<file path="src/rtl/wr_pattern_pkg.sv">
// Shared definitions for the wr_pattern command sequencer: ROM tag encoding,
// sequencer state encoding and default ROM geometry.
package wr_pattern_pkg;

    localparam int unsigned ROM_AW_DEF = 8;
    localparam int unsigned ROM_DW_DEF = 34;
    localparam int unsigned BUS_W_DEF  = 32;
    localparam int unsigned TAG_W      = 2;

    localparam logic [TAG_W-1:0] TAG_END  = 2'b00;
    localparam logic [TAG_W-1:0] TAG_CFG  = 2'b01;
    localparam logic [TAG_W-1:0] TAG_ADDR = 2'b10;
    localparam logic [TAG_W-1:0] TAG_DATA = 2'b11;

    typedef enum logic [2:0] {
        ST_IDLE   = 3'd0,
        ST_FETCH  = 3'd1,
        ST_DECODE = 3'd2,
        ST_WRITE  = 3'd3,
        ST_DONE   = 3'd4
    } state_e;

    // Tag field sits in the two MSBs of a ROM word.
    function automatic logic [TAG_W-1:0] word_tag(input logic [ROM_DW_DEF-1:0] word);
        return word[ROM_DW_DEF-1 -: TAG_W];
    endfunction

endpackage

</file>
<file path="src/rtl/wr_pattern_seq_if.sv">
// Memory-mapped write port: valid/ready handshake carrying address and data.
interface wr_pattern_seq_if #(
    parameter int unsigned BUS_W = 32
);

    logic             wr_valid;
    logic             wr_ready;
    logic [BUS_W-1:0] wr_addr;
    logic [BUS_W-1:0] wr_data;

    modport master (
        output wr_valid,
        output wr_addr,
        output wr_data,
        input  wr_ready
    );

    modport slave (
        input  wr_valid,
        input  wr_addr,
        input  wr_data,
        output wr_ready
    );

endinterface

</file>
<file path="src/rtl/wr_pattern_seq.sv">
// Executes the wr_pattern ROM program: ADDR/DATA words become bus writes, CFG words
// become one-cycle strobes. Optional WR_PATTERN_SEQ_ADDR_INC_EN auto-increments the address.
module wr_pattern_seq
    import wr_pattern_pkg::*;
#(
    parameter int unsigned ROM_AW   = ROM_AW_DEF,
    parameter int unsigned ROM_DW   = ROM_DW_DEF,
    parameter int unsigned BUS_W    = BUS_W_DEF,
    parameter int unsigned START_PC = 0
) (
    input  logic              clk,
    input  logic              rst_n,
    input  logic              start,
    input  logic              abort,
    output logic              rom_en,
    output logic [ROM_AW-1:0] rom_addr,
    input  logic [ROM_DW-1:0] rom_data,
    wr_pattern_seq_if.master  wr,
    output logic              cfg_we,
    output logic [BUS_W-1:0]  cfg_data,
    output logic              busy,
    output logic              done,
    output logic              err
);

    localparam logic [2:0] S_IDLE   = 3'(ST_IDLE);
    localparam logic [2:0] S_FETCH  = 3'(ST_FETCH);
    localparam logic [2:0] S_DECODE = 3'(ST_DECODE);
    localparam logic [2:0] S_WRITE  = 3'(ST_WRITE);
    localparam logic [2:0] S_DONE   = 3'(ST_DONE);

    localparam logic [ROM_AW-1:0] PC_START  = ROM_AW'(START_PC);
    localparam logic [ROM_AW-1:0] PC_LAST   = '1;
    localparam logic [ROM_AW-1:0] PC_STEP   = ROM_AW'(1);
    localparam logic [BUS_W-1:0]  ADDR_STEP = BUS_W'(4);

`ifdef WR_PATTERN_SEQ_ADDR_INC_EN
    localparam bit ADDR_INC = 1'b1;
`else
    localparam bit ADDR_INC = 1'b0;
`endif

    logic [2:0]        state_q, state_d;
    logic [ROM_AW-1:0] pc_q, pc_d;
    logic [BUS_W-1:0]  addr_q, addr_d;
    logic              addr_vld_q, addr_vld_d;

    logic              rom_en_d;
    logic              wr_valid_d;
    logic [BUS_W-1:0]  wr_addr_d;
    logic [BUS_W-1:0]  wr_data_d;
    logic              cfg_we_d;
    logic [BUS_W-1:0]  cfg_data_d;
    logic              busy_d;
    logic              done_d;
    logic              err_d;

    logic [TAG_W-1:0]  tag_c;
    logic [BUS_W-1:0]  payload_c;
    logic              at_last_c;

    assign tag_c     = rom_data[ROM_DW-1 -: TAG_W];
    assign payload_c = rom_data[BUS_W-1:0];
    assign at_last_c = (pc_q == PC_LAST);
    assign rom_addr  = pc_q;

    // State and all registered outputs.
    always_ff @(posedge clk or negedge rst_n) begin
        if (!rst_n) begin
            state_q     <= S_IDLE;
            pc_q        <= '0;
            addr_q      <= '0;
            addr_vld_q  <= 1'b0;
            rom_en      <= 1'b0;
            wr.wr_valid <= 1'b0;
            wr.wr_addr  <= '0;
            wr.wr_data  <= '0;
            cfg_we      <= 1'b0;
            cfg_data    <= '0;
            busy        <= 1'b0;
            done        <= 1'b0;
            err         <= 1'b0;
        end else begin
            state_q     <= state_d;
            pc_q        <= pc_d;
            addr_q      <= addr_d;
            addr_vld_q  <= addr_vld_d;
            rom_en      <= rom_en_d;
            wr.wr_valid <= wr_valid_d;
            wr.wr_addr  <= wr_addr_d;
            wr.wr_data  <= wr_data_d;
            cfg_we      <= cfg_we_d;
            cfg_data    <= cfg_data_d;
            busy        <= busy_d;
            done        <= done_d;
            err         <= err_d;
        end
    end

    // Next-state and next-output decode.
    always_comb begin
        state_d    = state_q;
        pc_d       = pc_q;
        addr_d     = addr_q;
        addr_vld_d = addr_vld_q;
        rom_en_d   = 1'b0;
        wr_valid_d = wr.wr_valid;
        wr_addr_d  = wr.wr_addr;
        wr_data_d  = wr.wr_data;
        cfg_we_d   = 1'b0;
        cfg_data_d = cfg_data;
        err_d      = err;

        case (state_q)
            S_IDLE, S_DONE: begin
                if (start) begin
                    state_d    = S_FETCH;
                    pc_d       = PC_START;
                    addr_vld_d = 1'b0;
                    err_d      = 1'b0;
                    rom_en_d   = 1'b1;
                end
            end

            S_FETCH: begin
                state_d = abort ? S_DONE : S_DECODE;
            end

            S_DECODE: begin
                if (abort) begin
                    state_d = S_DONE;
                end else begin
                    case (tag_c)
                        TAG_CFG, TAG_ADDR: begin
                            if (tag_c == TAG_CFG) begin
                                cfg_we_d   = 1'b1;
                                cfg_data_d = payload_c;
                            end else begin
                                addr_d     = payload_c;
                                addr_vld_d = 1'b1;
                            end
                            // The last ROM address must hold END; running past it is an error.
                            if (at_last_c) begin
                                state_d = S_DONE;
                                err_d   = 1'b1;
                            end else begin
                                state_d  = S_FETCH;
                                pc_d     = pc_q + PC_STEP;
                                rom_en_d = 1'b1;
                            end
                        end
                        TAG_DATA: begin
                            if (addr_vld_q) begin
                                state_d    = S_WRITE;
                                wr_valid_d = 1'b1;
                                wr_addr_d  = addr_q;
                                wr_data_d  = payload_c;
                            end else begin
                                state_d = S_DONE;
                                err_d   = 1'b1;
                            end
                        end
                        default: begin
                            state_d = S_DONE;
                        end
                    endcase
                end
            end

            S_WRITE: begin
                // Request is held until accepted; abort only takes effect afterwards.
                if (wr.wr_ready) begin
                    wr_valid_d = 1'b0;
                    if (ADDR_INC) begin
                        addr_d = addr_q + ADDR_STEP;
                    end
                    if (abort) begin
                        state_d = S_DONE;
                    end else if (at_last_c) begin
                        state_d = S_DONE;
                        err_d   = 1'b1;
                    end else begin
                        state_d  = S_FETCH;
                        pc_d     = pc_q + PC_STEP;
                        rom_en_d = 1'b1;
                    end
                end
            end

            default: begin
                state_d = S_IDLE;
            end
        endcase

        busy_d = (state_d != S_IDLE) && (state_d != S_DONE);
        done_d = (state_d == S_DONE);
    end

    // Handshake and strobe protocol properties.
    wr_hold_a: assert property (@(posedge clk) disable iff (!rst_n)
        (wr.wr_valid && !wr.wr_ready) |=>
        (wr.wr_valid && $stable(wr.wr_addr) && $stable(wr.wr_data)));

    cfg_pulse_a: assert property (@(posedge clk) disable iff (!rst_n)
        cfg_we |=> !cfg_we);

endmodule

</file>
<file path="src/flat_wrapper.sv">
// flat-port wrapper written by rule: the top's interface ports become plain ports
module wr_pattern_seq_flat import wr_pattern_pkg::*;
#(
    parameter int unsigned ROM_AW   = ROM_AW_DEF,
    parameter int unsigned ROM_DW   = ROM_DW_DEF,
    parameter int unsigned BUS_W    = BUS_W_DEF,
    parameter int unsigned START_PC = 0
)
  (clk, rst_n, start, abort, rom_en, rom_addr, rom_data, cfg_we, cfg_data, busy, done, err, wr_wr_valid, wr_wr_addr, wr_wr_data, wr_wr_ready);
  wr_pattern_seq_if #(.BUS_W(BUS_W)) wr_i ();
  input  logic clk;
  input  logic rst_n;
  input  logic start;
  input  logic abort;
  output logic rom_en;
  output logic [ROM_AW-1:0] rom_addr;
  input  logic [ROM_DW-1:0] rom_data;
  output logic cfg_we;
  output logic [BUS_W-1:0] cfg_data;
  output logic busy;
  output logic done;
  output logic err;
  output wire logic [$bits(wr_i.wr_valid)-1:0] wr_wr_valid;
  output wire logic [$bits(wr_i.wr_addr)-1:0] wr_wr_addr;
  output wire logic [$bits(wr_i.wr_data)-1:0] wr_wr_data;
  input wire logic [$bits(wr_i.wr_ready)-1:0] wr_wr_ready;
  assign wr_wr_valid = wr_i.wr_valid;
  assign wr_wr_addr = wr_i.wr_addr;
  assign wr_wr_data = wr_i.wr_data;
  assign wr_i.wr_ready = wr_wr_ready;
  wr_pattern_seq #(.ROM_AW(ROM_AW), .ROM_DW(ROM_DW), .BUS_W(BUS_W), .START_PC(START_PC)) u_core (.clk(clk), .rst_n(rst_n), .start(start), .abort(abort), .rom_en(rom_en), .rom_addr(rom_addr), .rom_data(rom_data), .wr(wr_i), .cfg_we(cfg_we), .cfg_data(cfg_data), .busy(busy), .done(done), .err(err));
endmodule
</file>
<file path="config.mk">
export PLATFORM = ihp-sg13g2
export DESIGN_NAME = wr_pattern_seq_flat
export DESIGN_NICKNAME = d
export VERILOG_FILES = /design/src/rtl/wr_pattern_pkg.sv /design/src/rtl/wr_pattern_seq_if.sv /design/src/rtl/wr_pattern_seq.sv /design/src/flat_wrapper.sv
export SDC_FILE = /design/constraint.sdc
export NUM_CORES = 1
export LEC_CHECK = 0
export ABC_AREA = 1
export BUFFER_PORTS_ARGS = -buffer_cell sg13g2_buf_1
export CAP_MARGIN = 5
export CORE_MARGIN = 22
export CORE_UTILIZATION = 45
export CTS_CLUSTER_SIZE = 5
export DETAILED_ROUTE_END_ITERATION = 8
export GPL_TIMING_DRIVEN = 0
export PLACE_DENSITY_LB_ADDON = 0.1
export SYNTH_ARGS = -nofsm -noshare
export SYNTH_HDL_FRONTEND = slang
export SYNTH_SLANG_ARGS = --single-unit
</file>
<file path="constraint.sdc">
create_clock -name clk -period 2.55 [get_ports clk]
set_input_delay 0.51 -clock clk [delete_from_list [all_inputs] [get_ports clk]]
set_output_delay 0.51 -clock clk [all_outputs]
set_load 0.01 [all_outputs]
</file>
==> results of run 1 <==
-- worst paths after layout --
kind	endpoint	slack, ps	cells after the start
setup / recovery	u_core.rom_addr[2]$_DFFE_PN0P_	650	11
hold / removal	u_core.addr_q[30]$_DFFE_PN0P_	290	2
setup reg to reg	u_core.rom_addr[2]$_DFFE_PN0P_	650	11
hold reg to reg	u_core.addr_q[30]$_DFFE_PN0P_	290	2
max in group asynchronous	u_core.cfg_data[30]$_DFFE_PN0P_	1130	6
min in group asynchronous	u_core.done$_DFF_PN0_	650	3
-- final cells by class --
cell class,count,share of cell area
inverter,52,0.02113
clock buffer,49,0.1095
sequential,145,0.5170
multi-input combinational,317,0.2192
timing repair buffer,200,0.1056
buffer,30,0.02166
clock inverter,15,0.005942
-- power breakdown --
| group | switching, mW | internal [mW] |
|---|---|---|
| clock | 0.810 | 1.88 |
| combinational | 0.635 | 0.435 |
| sequential | 0.259 | 4.17 |
-- through the flow --
| step | hold slack, ps | instance area, sq um | setup TNS [ps] |
|---|---|---|---|
| after floorplan | 268.0 | 10700 | 0 |
| after global placement | 278.2 | 11770 | -217050 |
| after detailed placement | 281.1 | 12150 | 0 |
| after CTS | 289.4 | 13740 | 0 |
| after global routing | 298.7 | 13740 | 0 |
| final | 289.7 | 13740 | 0 |
-- sequential cells by signal, indices dropped and copies added, names as in the netlist, 2 cells and up --
| register | count |
|---|---|
| u_core.addr_q | 32 |
| u_core.wr.wr_addr | 32 |
| u_core.rom_addr | 8 |
| u_core.state_q | 2 |
| u_core.cfg_data | 32 |
| u_core.wr.wr_data | 32 |
-- logic make-up after synthesis --
| family | synth area share |
|---|---|
| mux | 0.05425 |
| simple gates | 0.1387 |
| flops | 0.6637 |
| buf+inv | 0.05492 |
| compound gates | 0.08848 |
-- placed cells by master (no fill, tap or decap), types with 4 or more instances in the layout --
| cell type | netlist | layout |
|---|---|---|
| buf_8 | 2 | 35 |
| nand3_1 | 8 | 8 |
| nand2_2 | 19 | 19 |
| buf_1 | 8 | 208 |
| inv_1 | 50 | 65 |
| buf_2 | 18 | 18 |
| buf_16 | 0 | 16 |
| a21oi_1 | 67 | 67 |
| nand2b_1 | 4 | 4 |
| nand4_1 | 9 | 9 |
| nor2_1 | 80 | 80 |
| mux2_1 | 32 | 32 |
| dfrbpq_1 | 145 | 145 |
| nand2_1 | 43 | 43 |
| nor3_1 | 12 | 12 |
| o21ai_1 | 35 | 35 |
-- routing by layer --
| layer | global-route usage | share of wire |
|---|---|---|
| Metal2 | 0.2173 | 0.54 |
| Metal3 | 0.1318 | 0.44 |
| Metal4 | 0 | 0.016 |
| Metal5 | 0 | 0 |
-- worst reg2reg max path: cells and delay by family, from the launching register on --
family / cells / stage delay (ps)
buffers and inverters: 4 / 550
DFF: 1 / 240
and+or+nand+nor: 7 / 990
==> impl_metrics.toml, run 1 <==
[status]
status = "complete, but fails checks"
violations = "max-fanout violations"

[cts]
cts_max_level = 5
clock_latency_ps = 370
tritoncts = "done"
clockRootBuffer = "buf_8"
post-cts-setup-buffers = 0
clk_path_buf_depth = 3
holdBufCountCts = 0
cts_resized = 0
cts_buffers = 49
clock_sinks = 145
path_clk_slew_ps = 30

[setup_path]
cpMaxStageDelayCell = "nand4_1"
crit_arrival_ps = 2150
critPathLaunch = "u_core.rom_addr[0]$_DFFE_PN0P_"
cp_common_cell = "nand3_1"
worstPathRequired_ps = 2800
path_delay_family = "simple AND/OR/NAND/NOR gates"
cp-end-kind = "flop"
worstSetupPathType = "reg2reg"
start_kind = "flop"
crit_chain = "nand3_1 > nor3_2 > nand4_1 > nand3_1 > buf_8 > buf_1 > nand3_1 > buf_4 > buf_1 > nand2_2 > nand2_2"
slowest_delay_ps = 280
crit-reg2reg-launch = "u_core.rom_addr[0]$_DFFE_PN0P_"
path_buf_inv = 4
worst-path-max-fanout = 8

[sta]
hold_viol = 0
worst_slack_ps = 654.8
finalSetupViolCount = 0
rsz0062_at_grt = "false"
tightestPinTransition_ps = 276.3
fanout_violations = 1
period_needed_ps = 1895
relSlewSlack = 0.8898
fmax_ghz = 0.5276
slew_violations = 0
finClkSkew_ps = 4.003
post-route-period-util = 0.7432

[finish]
multi_input_area_sq_um = 3012
drive_gt1_frac = 0.1163
utilization = 0.5898
antennaDiodeCount = 0
stdcell_count = 808
n_fill_cell = 1216
nets = 834
seqCellArea_sq_um = 7103
syn_to_final_growth_pct = 28.38

[placed_design]
portBuffers = 147
dpl.hpwl_microns = 19000
dp_cells = 744
place.gp.congestion = 0.5550
dp_slack_ps = 351.1

[pwr]
leakage_nw = 691.5
total_power_mw = 8.185
peakVddDrop_mv = 11.47
power_per_cell_area_nw_per_um2 = 595.7

[synth]
ys_warn_count = 1
synth-seq-cells = 145
yosysTopAreaCellShare = 0.6637
synth_nets = 583
synth_most_common_cell = "dfrbpq_1"
synth_cells = 544
ys_seq_area_frac = 0.6637
synth_common_cells = "dfrbpq_1, nor2_1, a21oi_1"
yosysUniqueCellTypes = 24
syn_area_per_cell_sq_um = 19.67
synth.cell_area_sq_um = 10700
ys.flop_type = "dfrbpq_1"
synthTopCellsByArea = "dfrbpq_1, a21oi_1, mux2_1"
yosysTopAreaCell = "dfrbpq_1"

[detailed_routing]
routed-wl-metal4_microns = 398
dr_wl_metal3_microns = 10680
drt-total-wl_microns = 24270
drtPass1Iterations = 7
vias = 4667
antenna_left = 0
vias_per_cell = 5.776
drcViolationCount = 0
drt_iter0_drc = 243
routedWlPerCell_microns = 30.04
wl_metal2_microns = 13200

[die]
initial_utilization = 0.4594
die_area_sq_um = 39290
rows = 40
num_io_pins = 149
taps = 0
core_area_sq_um = 23300
die_h_microns = 198.2
die_w_microns = 198.2

[global_route]
grt_pass1_wl_microns = 36920
grt_use_total = 0.08486
grt_pass1_vias = 4973
grt_overflow = 0
grt_max_degree = 17
antenna_found_initial = 0

[flow_run]
drv_cap = 0

[hold_path]
worstHoldPathType = "reg2reg"
hold_path.startpoint = "u_core.addr_q[30]$_DFFE_PN0P_"
No activity file was read; power rests on OpenSTA's default activity.
==> run 2, diff against run 1 <==
==> constraint.sdc (replaced) <==
create_clock -name clk -period 1.6 [get_ports clk]
set_input_delay 0.32 -clock clk [delete_from_list [all_inputs] [get_ports clk]]
set_output_delay 0.32 -clock clk [all_outputs]
set_load 0.01 [all_outputs]
==> run 2 against run 1 <==
The run still ends with max-fanout violations unresolved. Largest cell class unchanged. Register-to-register slack lost 550 ps. Utilization grew 0.65 points. Routed wire length increased by 0.81%. Critical path depth is the same. Non-clock buffer count rose by 5. Critical path type unchanged. Global-route usage barely moved. Count of clock-buffer cells in the layout unchanged. First-iteration DRC count is 2.9% lower. Sequential share of layout area shrank 0.54 points. Cell count increased by 0.62%. Setup slack lost 550 ps. Clock skew is essentially flat.
==> impl_metrics.toml, run 2 (synthesis gave the netlist of run 1 again) <==
[status]
status = "complete, but fails checks"
violations = "max-fanout violations"

[cts]
tritoncts = "done"
cts_max_level = 5
clock_latency_ps = 370
path_clk_slew_ps = 30
cts_buffers = 49
clock_sinks = 145
clk_path_buf_depth = 3
clockRootBuffer = "buf_8"

[sta]
setup_tns_ps = 0
post-route-period-util = 0.9321
relSlewSlack = 0.8933
finClkSkew_ps = 4.405
period_needed_ps = 1491
fmax_ghz = 0.6705
fanout_violations = 1
hold_viol = 0
tightestPinTransition_ps = 267.7
slew_violations = 0
finalSetupViolCount = 0

[die]
num_io_pins = 149
core_area_sq_um = 23300
die_w_microns = 198.2
initial_utilization = 0.4594
die_area_sq_um = 39290
taps = 0
die_h_microns = 198.2
rows = 40

[finish]
final_common_cell = "buf_1"
antennaDiodeCount = 0
drive_gt1_frac = 0.1476
syn_to_final_growth_pct = 29.80
nets = 839
final_cell_area_sq_um = 13890
layout_common_cells = "buf_1, dfrbpq_1, nor2_1"

[global_route]
grt_pass1_wl_microns = 37090
antenna_found_initial = 0
grt_max_degree = 17
grt_use_total = 0.08526
grt_overflow = 0
grt_pass1_vias = 4998

[detailed_routing]
drt-total-wl_microns = 24470
vias_per_cell = 5.769
routedWlPerCell_microns = 30.09
vias = 4690
drtPass1Iterations = 4
drt_iter0_drc = 236
drcViolationCount = 0
antenna_left = 0

[placed_design]
dpl.hpwl_microns = 19000
place.gp.congestion = 0.5550
placed_cell_area_sq_um = 12150
portBuffers = 147

[pwr]
peakVddDrop_mv = 7.391
power_per_cell_area_nw_per_um2 = 941.9
total_power_mw = 13.09
leakage_nw = 686.1

[setup_path]
worstSetupPathType = "reg2reg"
start_kind = "flop"
crit_arrival_ps = 1730
worstPathRequired_ps = 1840
worst-path-max-fanout = 8
cp-end-kind = "flop"

[hold_path]
worstHoldPathType = "in2reg"

[flow_run]
drv_cap = 0
[run 2: power breakdown]
group          internal [mW]  switching [mW]
Clock                   2.99            1.29
Sequential              6.65           0.416
Combinational          0.717            1.02
Total                   10.4            2.73
[run 2: metal layers]
| layer | vias up | track usage | wire, microns | part of all wire |
|---|---|---|---|---|
| Metal1 | 2437 | - | - | - |
| Metal2 | 2186 | 0.2187 | 13390 | 0.55 |
| Metal3 | 67 | 0.1322 | 10730 | 0.44 |
| Metal4 | 0 | 0 | 355 | 0.015 |
| Metal5 | - | 0 | 0 | 0 |
[run 2: metrics by stage]
step	cells	hold WS (ps)	util	worst slack, ps
2_1_floorplan	544	268.0	-	326.2
3_3_place_gp	691	278.2	0.5052	-2295
3_5_place_dp	744	281.1	0.5217	-408.9
4_1_cts	812	129.7	0.5931	5.040
5_1_grt	813	133.6	0.5963	-3.297
6_report	813	149.0	0.5963	108.6
[run 2: repair_timing]
| item | in CTS | in global routing |
|---|---|---|
| hold endpoints to repair | 0 | 0 |
| pin swaps | 3 | 3 |
| resized for setup | 15 | 19 |
| setup endpoints to repair | 74 | 89 |
| hold buffers | 0 | 0 |
| setup buffers | 4 | 1 |
[run 2: final cells by class]
class / instances / area [sq um]
multi-input cells: 317 / 3034
clock inverters: 15 / 81.65
flip-flops and latches: 145 / 7107
repair buffers: 205 / 1573
fillers: 1205 / 9404
plain buffers: 30 / 303.0
clock buffers: 49 / 1504
inverters: 52 / 290.3
[run 2: worst max-delay path, cell delays in order, from the launching register on]
cell,delay (ps)
dfrbpq_1,190
inv_1,70
nand2_2,60
nor2_2,110
nand2_1,110
nor2_1,90
buf_4,130
buf_2,100
buf_4,140
buf_2,110
buf_2,150
a21oi_1,100
[run 2: final timing paths]
kind	cells past startpoint	start	slack (ps)	end
worst max-delay path	11	u_core.done$_DFF_PN0_	110	u_core.wr.wr_data[19]$_DFFE_PN0P_
worst min-delay path	3	rom_data[1]	150	u_core.wr.wr_data[1]$_DFFE_PN0P_
worst max register to register	11	u_core.done$_DFF_PN0_	110	u_core.wr.wr_data[19]$_DFFE_PN0P_
worst min register to register	2	u_core.addr_q[1]$_DFFE_PN0P_	290	u_core.addr_q[1]$_DFFE_PN0P_
max in group asynchronous	6	rst_n	380	u_core.cfg_data[30]$_DFFE_PN0P_
min in group asynchronous	3	rst_n	450	u_core.done$_DFF_PN0_
==> run 3, diff against run 2 <==
--- a/config.mk
+++ b/config.mk
@@ -9,7 +9,7 @@
 export BUFFER_PORTS_ARGS = -buffer_cell sg13g2_buf_1
 export CAP_MARGIN = 5
 export CORE_MARGIN = 22
-export CORE_UTILIZATION = 45
+export CORE_UTILIZATION = 48
 export CTS_CLUSTER_SIZE = 5
 export DETAILED_ROUTE_END_ITERATION = 8
 export GPL_TIMING_DRIVEN = 0
==> run 3 against run 2 <==
The run still ends with max-fanout violations unresolved. Routed wire length up 1.0%. Sequential power about the same. Power up 0.21%. Global-route usage up 0.51 points. Clock power about the same. Setup slack worse by 12 ps. Worst hold slack better by 2.5 ps. Via count up 3.2%. First-iteration DRC count up 19%. Critical endpoint is now u_core.rom_addr[5]$_DFFE_PN0P_. Highest routed layer unchanged.
==> impl_metrics.toml, run 3 (synthesis gave the netlist of run 1 again) <==
[pwr]
clkPwrFrac = 0.327
power_per_cell_area_nw_per_um2 = 942.6
swShare = 0.2103
total_power_mw = 13.11
leakage_nw = 595.7
p_switching_mw = 2.758
seqPwrFrac = 0.539
comb_power_share = 0.135
p_int_mw = 10.36
peakVddDrop_mv = 7.655

[detailed_routing]
drcViolationCount = 0
drt_iter0_drc = 282
vias_per_cell = 5.914
routedWlPerCell_microns = 30.22
antenna_left = 0
drt-total-wl_microns = 24720
drtPass1Iterations = 4
vias = 4838

[die]
taps = 0
num_io_pins = 149
initial_utilization = 0.4879
die_area_sq_um = 37370
die_h_microns = 193.3
die_w_microns = 193.3
rows = 39
core_area_sq_um = 21940

[finish]
final_cell_area_sq_um = 13910
syn_to_final_growth_pct = 29.99
drive_gt1_frac = 0.1455
final_common_cell = "buf_1"
stdcell_count = 818
layout_common_cells = "buf_1, dfrbpq_1, nor2_1"
antennaDiodeCount = 0
nets = 844

[cts]
clockRootBuffer = "buf_8"
clock_sinks = 145
clock_latency_ps = 360
tritoncts = "done"
holdBufCountCts = 0
path_clk_slew_ps = 30
cts_buffers = 49
cts_max_level = 5
clk_path_buf_depth = 3

[placed_design]
placed_cell_area_sq_um = 12160
place.gp.congestion = 0.5339
dpl.hpwl_microns = 18900
dp_cells = 745
portBuffers = 147

[global_route]
grt_use_total = 0.09037
grt_max_degree = 17
antenna_found_initial = 0
grt_overflow = 0
grt_pass1_wl_microns = 36990
grt_pass1_vias = 5086

[sta]
fmax_ghz = 0.6652
tightestPinTransition_ps = 260.1
fanout_violations = 1
finClkSkew_ps = 2.945
hold_viol = 0
finalSetupViolCount = 0
relSlewSlack = 0.8963
post-route-period-util = 0.9396
period_needed_ps = 1503
slew_violations = 0

[setup_path]
reg2reg_to = "u_core.rom_addr[5]$_DFFE_PN0P_"
crit_arrival_ps = 1750
crit-reg2reg-launch = "u_core.rom_addr[0]$_DFFE_PN0P_"
worstSetupPathType = "reg2reg"
ff2ff_setup_slack_ps = 100
start_kind = "flop"
critPathLaunch = "u_core.rom_addr[0]$_DFFE_PN0P_"
reg2reg_depth = 12
cp-end-kind = "flop"
worst-path-max-fanout = 8
worstPathRequired_ps = 1850

[hold_path]
worstHoldPathType = "in2reg"
min_to = "u_core.wr.wr_data[30]$_DFFE_PN0P_"
hold_depth = 3
hold_path.startpoint = "rom_data[30]"

[status]
violations = "max-fanout violations"
status = "complete, but fails checks"

[flow_run]
drv_cap = 0
==> run 3: layer usage <==
layer,global-route usage,routed length (microns),up-vias
Metal1,-,-,2430
Metal2,0.2404,13810,2276
Metal3,0.1337,10260,132
Metal4,0.0001220,649,0
Metal5,0,0,-
==> run 3: repair_timing <==
item	in CTS	in global routing
setup endpoints to repair	73	105
setup buffers	4	5
pin swaps	3	2
resized for setup	14	17
==> run 3: stage by stage <==
stage / utilization / worst slack [ps] / TNS, ps / hold WS (ps)
6_report: 0.6342 / 96.67 / 0 / 151.5
5_1_grt: 0.6342 / -6.033 / -8.342 / 124.2
4_1_cts: 0.6301 / 13.29 / 0 / 131.5
3_5_place_dp: 0.5544 / -335.8 / -17910 / 282.9
3_3_place_gp: 0.5366 / -2303 / -329300 / 277.7
2_1_floorplan: - / 326.2 / 0 / 268.0
==> run 3: worst max path at each step <==
| stage | depth (start not counted) | endpoint | slack [ps] |
|---|---|---|---|
| floorplan | 9 | u_core.rom_addr[4]$_DFFE_PN0P_ | 330 |
| global placement | 1 | u_core.rom_addr[1]$_DFFE_PN0P_ | -2300 |
| detailed placement | 11 | u_core.wr.wr_data[6]$_DFFE_PN0P_ | -340 |
| CTS | 12 | u_core.rom_addr[5]$_DFFE_PN0P_ | 10 |
| global route | 12 | u_core.rom_addr[0]$_DFFE_PN0P_ | -6 |
| finish | 12 | u_core.rom_addr[5]$_DFFE_PN0P_ | 100 |
==> run 3: layout make-up <==
cell class / instances / area (sq um)
Fill cell: 1109 / 8023
Sequential cell: 145 / 7103
Multi-Input combinational cell: 317 / 3034
Timing Repair Buffer: 210 / 1595
Clock buffer: 49 / 1504
Buffer: 30 / 303.0
Inverter: 52 / 292.1
Clock inverter: 15 / 81.65
==> run 3: power by group through the flow <==
stage	logic, mW	clock network (mW)	registers (mW)
finish	1.77	4.28	7.06
global route	2.00	4.50	7.15
CTS	1.79	4.32	7.06
detailed placement	1.76	0	7.09
global placement	1.67	0	7.11
floorplan	0.725	0	7.19
==> run 3: critical path, cell delays in order, from the launching register on <==
cell and delay, ps:
dfrbpq_1 230, nand3_1 140, nor3_2 140, nand4_1 120, buf_2 120, nand3_1 60
buf_8 80, buf_2 120, nand3_1 100, buf_4 100, buf_8 90, nand2_2 40
nand2_2 40
